[src/rtl/ps2_pkg.sv]
// Shared definitions for the PS/2 keyboard decoder: frame FSM states,
// prefix bytes, default scan-code entries and a parity helper.
// Entries are 9 bits wide: {extended, scan[7:0]}.
package ps2_pkg;

  // Receive frame FSM states.
  typedef enum logic [1:0] {
    PS2_IDLE   = 2'd0,
    PS2_DATA   = 2'd1,
    PS2_PARITY = 2'd2,
    PS2_STOP   = 2'd3
  } ps2_state_e;

  // Prefix bytes that qualify the following scan byte.
  localparam logic [7:0] PS2_PREFIX_EXT = 8'hE0;
  localparam logic [7:0] PS2_PREFIX_BRK = 8'hF0;

  // Scan-code entries ({ext, scan}) for the default key map.
  localparam logic [8:0] PS2_SC_SPACE = 9'h029;
  localparam logic [8:0] PS2_SC_C     = 9'h021;
  localparam logic [8:0] PS2_SC_UP    = 9'h175;
  localparam logic [8:0] PS2_SC_DOWN  = 9'h172;
  localparam logic [8:0] PS2_SC_LEFT  = 9'h16B;
  localparam logic [8:0] PS2_SC_RIGHT = 9'h174;

  // Odd parity over the data byte plus the parity bit: valid when the
  // total count of ones is odd.
  function automatic logic ps2_odd_parity_ok(input logic [7:0] data,
                                             input logic       par);
    return ^{data, par};
  endfunction

endpackage : ps2_pkg

[src/rtl/ps2_rx_frame.sv]
// PS/2 device-to-host frame receiver: synchronises the asynchronous PS/2
// lines, detects falling edges of ps2_clk, shifts in the 11-bit frame and
// reports one byte (or one error) per frame. Both reports are single-cycle
// and combinational in the cycle the closing edge is detected.
// Optional feature: define PS2_PARITY_CHECK_EN to reject bytes with bad
// odd parity; otherwise the parity bit is sampled and ignored.
module ps2_rx_frame
  import ps2_pkg::*;
#(
  parameter int unsigned TIMEOUT_CYCLES = 50000,
  parameter int unsigned SYNC_STAGES    = 3
) (
  input  logic       clk_i,
  input  logic       rst_i,
  input  logic       ps2_clk_i,
  input  logic       ps2_dat_i,
  output logic       byte_valid_o,
  output logic [7:0] byte_data_o,
  output logic       byte_err_o
);

  localparam int unsigned TW = $clog2(TIMEOUT_CYCLES + 1);

  logic [SYNC_STAGES-1:0] clk_sync_q;
  logic [SYNC_STAGES-1:0] dat_sync_q;
  logic                   clk_prev_q;
  logic                   clk_s;
  logic                   dat_s;
  logic                   fall;

  ps2_state_e             state_q, state_d;
  logic [2:0]             bit_cnt_q, bit_cnt_d;
  logic [7:0]             shift_q, shift_d;
  logic [TW-1:0]          tmo_q, tmo_d;
  logic                   tmo_expired;
  logic                   byte_valid;
  logic                   byte_err;

`ifdef PS2_PARITY_CHECK_EN
  logic                   par_q, par_d;
`endif

  assign clk_s = clk_sync_q[SYNC_STAGES-1];
  assign dat_s = dat_sync_q[SYNC_STAGES-1];
  assign fall  = clk_prev_q & ~clk_s;

  // Synchroniser chains and previous synced clock; idle-high on reset.
  always_ff @(posedge clk_i) begin
    if (rst_i) begin
      clk_sync_q <= '1;
      dat_sync_q <= '1;
      clk_prev_q <= 1'b1;
    end else begin
      clk_sync_q <= {clk_sync_q[SYNC_STAGES-2:0], ps2_clk_i};
      dat_sync_q <= {dat_sync_q[SYNC_STAGES-2:0], ps2_dat_i};
      clk_prev_q <= clk_s;
    end
  end

  // Inter-edge timeout: runs only while inside a frame, cleared by each edge.
  always_comb begin
    tmo_d       = tmo_q;
    tmo_expired = 1'b0;
    if (state_q == PS2_IDLE || fall) begin
      tmo_d = '0;
    end else if (tmo_q == TW'(TIMEOUT_CYCLES - 1)) begin
      tmo_expired = 1'b1;
      tmo_d       = '0;
    end else begin
      tmo_d = tmo_q + 1'b1;
    end
  end

  // Frame FSM: start bit, 8 data bits LSB first, parity, stop.
  always_comb begin
    state_d    = state_q;
    bit_cnt_d  = bit_cnt_q;
    shift_d    = shift_q;
    byte_valid = 1'b0;
    byte_err   = 1'b0;
`ifdef PS2_PARITY_CHECK_EN
    par_d      = par_q;
`endif
    unique case (state_q)
      PS2_IDLE: begin
        if (fall && !dat_s) begin
          state_d   = PS2_DATA;
          bit_cnt_d = '0;
        end
      end
      PS2_DATA: begin
        if (fall) begin
          shift_d = {dat_s, shift_q[7:1]};
          if (bit_cnt_q == 3'd7) begin
            state_d = PS2_PARITY;
          end else begin
            bit_cnt_d = bit_cnt_q + 3'd1;
          end
        end
      end
      PS2_PARITY: begin
        if (fall) begin
`ifdef PS2_PARITY_CHECK_EN
          par_d = dat_s;
`endif
          state_d = PS2_STOP;
        end
      end
      PS2_STOP: begin
        if (fall) begin
          state_d = PS2_IDLE;
          if (!dat_s) begin
            byte_err = 1'b1;
`ifdef PS2_PARITY_CHECK_EN
          end else if (!ps2_odd_parity_ok(shift_q, par_q)) begin
            byte_err = 1'b1;
`endif
          end else begin
            byte_valid = 1'b1;
          end
        end
      end
      default: state_d = PS2_IDLE;
    endcase
    // Expiry only fires on a cycle without an edge, so it never races
    // a completed byte.
    if (tmo_expired) begin
      state_d  = PS2_IDLE;
      byte_err = 1'b1;
    end
  end

  // Frame state registers.
  always_ff @(posedge clk_i) begin
    if (rst_i) begin
      state_q   <= PS2_IDLE;
      bit_cnt_q <= '0;
      shift_q   <= '0;
      tmo_q     <= '0;
`ifdef PS2_PARITY_CHECK_EN
      par_q     <= 1'b0;
`endif
    end else begin
      state_q   <= state_d;
      bit_cnt_q <= bit_cnt_d;
      shift_q   <= shift_d;
      tmo_q     <= tmo_d;
`ifdef PS2_PARITY_CHECK_EN
      par_q     <= par_d;
`endif
    end
  end

  assign byte_valid_o = byte_valid;
  assign byte_data_o  = shift_q;
  assign byte_err_o   = byte_err;

endmodule : ps2_rx_frame

[src/rtl/ps2_key_decoder.sv]
// PS/2 keyboard decoder top: receives bytes from ps2_rx_frame, folds the
// E0/F0 prefixes into a completed scan code, and tracks held/pressed/
// released state for a configurable table of keys.
// Optional feature: PS2_PARITY_CHECK_EN (odd-parity checking in ps2_rx_frame).
module ps2_key_decoder
  import ps2_pkg::*;
#(
  parameter int unsigned             N_KEYS         = 6,
  parameter logic [N_KEYS*9-1:0]     KEY_CODES      = {PS2_SC_SPACE, PS2_SC_C,
                                                       PS2_SC_UP,    PS2_SC_DOWN,
                                                       PS2_SC_LEFT,  PS2_SC_RIGHT},
  parameter int unsigned             TIMEOUT_CYCLES = 50000,
  parameter int unsigned             SYNC_STAGES    = 3
) (
  input  logic              clk,
  input  logic              reset,
  input  logic              ps2_clk,
  input  logic              ps2_dat,
  output logic [N_KEYS-1:0] key_down,
  output logic [N_KEYS-1:0] key_press,
  output logic [N_KEYS-1:0] key_release,
  output logic              code_valid,
  output logic [7:0]        code_data,
  output logic              code_ext,
  output logic              code_break,
  output logic              frame_err
);

  logic              byte_valid;
  logic [7:0]        byte_data;
  logic              byte_err;

  logic              ext_q, ext_d;
  logic              brk_q, brk_d;
  logic [N_KEYS-1:0] key_down_q, key_down_d;
  logic [N_KEYS-1:0] key_press_q, key_press_d;
  logic [N_KEYS-1:0] key_release_q, key_release_d;
  logic              code_valid_q, code_valid_d;
  logic [7:0]        code_data_q, code_data_d;
  logic              code_ext_q, code_ext_d;
  logic              code_break_q, code_break_d;
  logic              frame_err_q, frame_err_d;

  ps2_rx_frame #(
    .TIMEOUT_CYCLES (TIMEOUT_CYCLES),
    .SYNC_STAGES    (SYNC_STAGES)
  ) u_rx (
    .clk_i        (clk),
    .rst_i        (reset),
    .ps2_clk_i    (ps2_clk),
    .ps2_dat_i    (ps2_dat),
    .byte_valid_o (byte_valid),
    .byte_data_o  (byte_data),
    .byte_err_o   (byte_err)
  );

  // Prefix tracking, code completion and per-key make/break state.
  always_comb begin
    ext_d         = ext_q;
    brk_d         = brk_q;
    key_down_d    = key_down_q;
    key_press_d   = '0;
    key_release_d = '0;
    code_valid_d  = 1'b0;
    code_data_d   = code_data_q;
    code_ext_d    = code_ext_q;
    code_break_d  = code_break_q;
    frame_err_d   = 1'b0;
    if (byte_err) begin
      frame_err_d = 1'b1;
      ext_d       = 1'b0;
      brk_d       = 1'b0;
    end else if (byte_valid) begin
      if (byte_data == PS2_PREFIX_EXT) begin
        ext_d = 1'b1;
      end else if (byte_data == PS2_PREFIX_BRK) begin
        brk_d = 1'b1;
      end else begin
        code_valid_d = 1'b1;
        code_data_d  = byte_data;
        code_ext_d   = ext_q;
        code_break_d = brk_q;
        ext_d        = 1'b0;
        brk_d        = 1'b0;
        for (int unsigned i = 0; i < N_KEYS; i++) begin
          if ({ext_q, byte_data} == KEY_CODES[i*9 +: 9]) begin
            if (brk_q) begin
              if (key_down_q[i]) begin
                key_down_d[i]    = 1'b0;
                key_release_d[i] = 1'b1;
              end
            end else if (!key_down_q[i]) begin
              key_down_d[i]  = 1'b1;
              key_press_d[i] = 1'b1;
            end
          end
        end
      end
    end
  end

  // Decoder state and registered outputs.
  always_ff @(posedge clk) begin
    if (reset) begin
      ext_q         <= 1'b0;
      brk_q         <= 1'b0;
      key_down_q    <= '0;
      key_press_q   <= '0;
      key_release_q <= '0;
      code_valid_q  <= 1'b0;
      code_data_q   <= '0;
      code_ext_q    <= 1'b0;
      code_break_q  <= 1'b0;
      frame_err_q   <= 1'b0;
    end else begin
      ext_q         <= ext_d;
      brk_q         <= brk_d;
      key_down_q    <= key_down_d;
      key_press_q   <= key_press_d;
      key_release_q <= key_release_d;
      code_valid_q  <= code_valid_d;
      code_data_q   <= code_data_d;
      code_ext_q    <= code_ext_d;
      code_break_q  <= code_break_d;
      frame_err_q   <= frame_err_d;
    end
  end

  assign key_down    = key_down_q;
  assign key_press   = key_press_q;
  assign key_release = key_release_q;
  assign code_valid  = code_valid_q;
  assign code_data   = code_data_q;
  assign code_ext    = code_ext_q;
  assign code_break  = code_break_q;
  assign frame_err   = frame_err_q;

endmodule : ps2_key_decoder

[config.mk]
export PLATFORM = asap7
export DESIGN_NAME = ps2_key_decoder
export DESIGN_NICKNAME = d
export VERILOG_FILES = /design/src/rtl/ps2_pkg.sv /design/src/rtl/ps2_rx_frame.sv /design/src/rtl/ps2_key_decoder.sv
export SDC_FILE = /design/constraint.sdc
export NUM_CORES = 1
export LEC_CHECK = 0
export BUFFER_PORTS_ARGS = -buffer_cell BUFx2_ASAP7_75t_R
export CORE_ASPECT_RATIO = 1.4
export CORE_MARGIN = 1.2
export CORE_UTILIZATION = 44
export CORNER = TC
export CTS_CLUSTER_DIAMETER = 50
export DETAILED_ROUTE_END_ITERATION = 8
export PLACE_DENSITY = 0.72
export SYNTH_ARGS = -nofsm -noshare
export SYNTH_HDL_FRONTEND = slang
export SYNTH_HIERARCHICAL = 1
export SYNTH_MINIMUM_KEEP_SIZE = 0
export SYNTH_SLANG_ARGS = --single-unit
[constraint.sdc]
# times in ps, capacitances in fF
create_clock -name clk -period 450 [get_ports clk]
set_clock_uncertainty 10 [all_clocks]
set_input_delay 90 -clock clk [delete_from_list [all_inputs] [get_ports clk]]
set_output_delay 90 -clock clk [all_outputs]
set_load 5 [all_outputs]
==> flow_summary.json <==
{
  "setup_tns_ps": 0,
  "setup_ws_ps": 62.5,
  "grt_max_degree": 31,
  "ff2ff_setup_slack_ps": 62,
  "nets": 360,
  "synth_area_leaders": "DFFHQNx1, NAND2x1, OA211x2",
  "routed_via_density": 6.23,
  "holdPathStages": 1,
  "maxCapViolations": 0,
  "wl_per_cell_um": 1.52,
  "wl_m2_um": 259,
  "grt_pass1_wl_um": 1140,
  "coreArea_um2": 93.7,
  "cts_tree": "built",
  "maxSlewHeadroom": 0.489,
  "worst_ep_required_time_ps": 495,
  "final_cell_mix": "DFFHQNx1, INVx1, NAND2x1",
  "yosysTopAreaCell": "DFFHQNx1",
  "synthCells": 326,
  "first_pass_iters": 4,
  "synth-seq-cells": 68,
  "crit_type": "flip-flop to flip-flop",
  "synth_area_um2": 42.7,
  "hpwl_um": 502,
  "synth_warnings": 33,
  "grt_overflow": 0,
  "row_count": 42,
  "hold_end": "u_rx/clk_sync_q[2]",
  "synthDominantCellAreaShare": 0.464,
  "routed-wl-m4_um": 37,
  "initial_core_util": 0.456,
  "design_area_um2": 47.9,
  "max_freq_ghz": 2.58,
  "cpMaxStageDelayCell": "DFFHQNx1",
  "p_leak_nw": 44.4,
  "seq_area_frac_synth": 0.464,
  "port_buffers": 33,
  "ir_drop_mv": 1.67,
  "num_vias": 2764,
  "ctsHoldBuffers": 0,
  "synth_cell_types": 30,
  "area_delta_synth_final_pct": 12.1,
  "fin_crit_ps": 388,
  "dieWidth_um": 10.7,
  "hold_violations": 0,
  "ant_nets": 0,
  "pin_count": 34,
  "ff2ff_path_depth": 8,
  "r2r-start": "u_rx/tmo_q[0]",
  "setup_viol": 0,
  "drive_gt1_frac": 0.306,
  "maxSlewViolCount": 0,
  "cts-root-buf": "BUFx4",
  "cp_num_cells": 8,
  "cts_buffer_depth": 2,
  "diodes": 0,
  "endpoint_kind": "flip-flop",
  "status": "finished clean",
  "crit_chain": "OR4x1, OR4x1, OR2x2, OAI21x1, INVx1, AND3x2, AO21x1, OA211x2",
  "fin_util": 0.511,
  "fin_crit_sh": 0.861,
  "gp_congestion": 0.532,
  "drcViolationCount": 0,
  "path_clk_slew_ps": 20,
  "syn_nets": 330,
  "die_area_um2": 151,
  "placed_cell_area_um2": 46.3,
  "grt_pass1_vias": 2635,
  "rsz0062_at_grt": "no",
  "cp_top_family": "simple AND/OR/NAND/NOR gates",
  "syn_area_per_cell_um2": 0.131,
  "post_cts_resized": 0,
  "final_common_cell": "DFFHQNx1",
  "rr_endpoint": "key_down[4]",
  "wl_m3_um": 349,
  "drt_first_iter_violations": 53,
  "grt_usage": 0.0582,
  "hold_path.class": "flip-flop to flip-flop",
  "wirelength_um": 676,
  "h-tree-depth": 3,
  "cts_buffers": 9,
  "critical_path_buf_inv_count": 1,
  "worst_pin_slew_ps": 163,
  "insertion_delay_ps": 61,
  "place_ws_ps": 65.5,
  "cts_sinks": 68,
  "pwr_density_cell_nw_per_um2": 6300,
  "die_y_um": 14.1,
  "cp_common_cell": "OR4x1",
  "postCtsSetupBuffers": 0,
  "hp-start": "u_rx/clk_sync_q[1]",
  "cp-start-kind": "flip-flop",
  "arrival_ps": 433,
  "cpPeakStageDelay_ps": 75,
  "worstPathMaxFanout": 30
}
==> registers in the layout, indices dropped and copies added (netlist names), 3 cells and up <==
name and count:
u_rx/tmo_q 16, key_down 6, u_rx/dat_sync_q 3, u_rx/clk_sync_q 3
code_data 8, u_rx/byte_data_o 8, key_release 6, u_rx/bit_cnt_q 3
key_press 6
==> power breakdown <==
group / leakage (nW) / internal, mW / total, mW / switching [mW]
Sequential: 14.9 / 0.179 / 0.179 / 0.000503
Combinational: 27.6 / 0.00117 / 0.00369 / 0.00249
Clock: 1.89 / 0.0601 / 0.119 / 0.0590
==> area by class of cell <==
type | instances | area [µm²]
fillers | 508 | 45.8
flip-flops and latches | 68 | 19.8
multi-input cells | 184 | 19.0
inverters | 60 | 2.62
well taps | 84 | 2.45
repair buffers | 33 | 2.41
clock buffers | 15 | 1.62
==> through the flow <==
| step | cells | power, mW | hold slack [ps] |
|---|---|---|---|
| 4_1_cts | 444 | 0.303 | 34.6 |
| 3_5_place_dp | 429 | 0.190 | 36.9 |
| 3_3_place_gp | 429 | 0.190 | 36.0 |
| 2_1_floorplan | 326 | 0.189 | 35.7 |
| 6_report | 444 | 0.302 | 34.4 |
| 5_1_grt | 444 | 0.309 | 36.3 |
==> worst reg2reg max path, stage delays in order (launching register included) <==
cell	delay [ps]
DFFHQNx1	75
OR4x1	52
OR4x1	46
OR2x2	29
OAI21x1	20
INVx1	18
AND3x2	57
AO21x1	41
OA211x2	35
==> layer usage <==
metal  global-route usage  vias to the layer above  share of wire
M1                      -                     1156              -
M2                  0.113                     1480           0.38
M3                  0.122                      101           0.52
M4                 0.0169                       27          0.055
M5                 0.0320                        0          0.043
M6                      0                        0              0
M7                      0                        -              0
==> synthesized netlist by cell type, drive strengths merged <==
cell / instances
AO21: 7
AOI21: 1
INV: 60
AND2: 9
OA31: 1
BUF: 14
OAI21: 5
AND4: 3
DFFHQN: 68
NAND3: 1
NOR2: 7
OR3: 13
AOI221: 1
AOI211: 1
AND5: 5
XOR2: 4
AND3: 29
AO221: 1
OR2: 9
OR5: 8
OA211: 27
NOR3: 2
OR4: 9
NAND2: 36
OA21: 5
==> worst max-delay path by stage <==
| stage | from | to | slack (ps) |
|---|---|---|---|
| global placement | u_rx/tmo_q[0] | key_down[4] | 74 |
| CTS | u_rx/tmo_q[0] | key_down[4] | 62 |
| floorplan | u_rx/tmo_q[0] | key_down[1] | 103 |
| finish | u_rx/tmo_q[0] | key_down[4] | 62 |
| detailed placement | u_rx/tmo_q[0] | key_release[3] | 66 |
| global route | u_rx/tmo_q[0] | key_press[3] | 48 |
==> logic make-up after synthesis <==
kind of cell / synth area share
buffers and inverters: 0.0921
xor gates and xnor gates: 0.0150
and+or+nand+nor: 0.295
DFF: 0.464
AOI/OAI and AO/OA: 0.134
No activity file was read; power rests on OpenSTA's default activity.
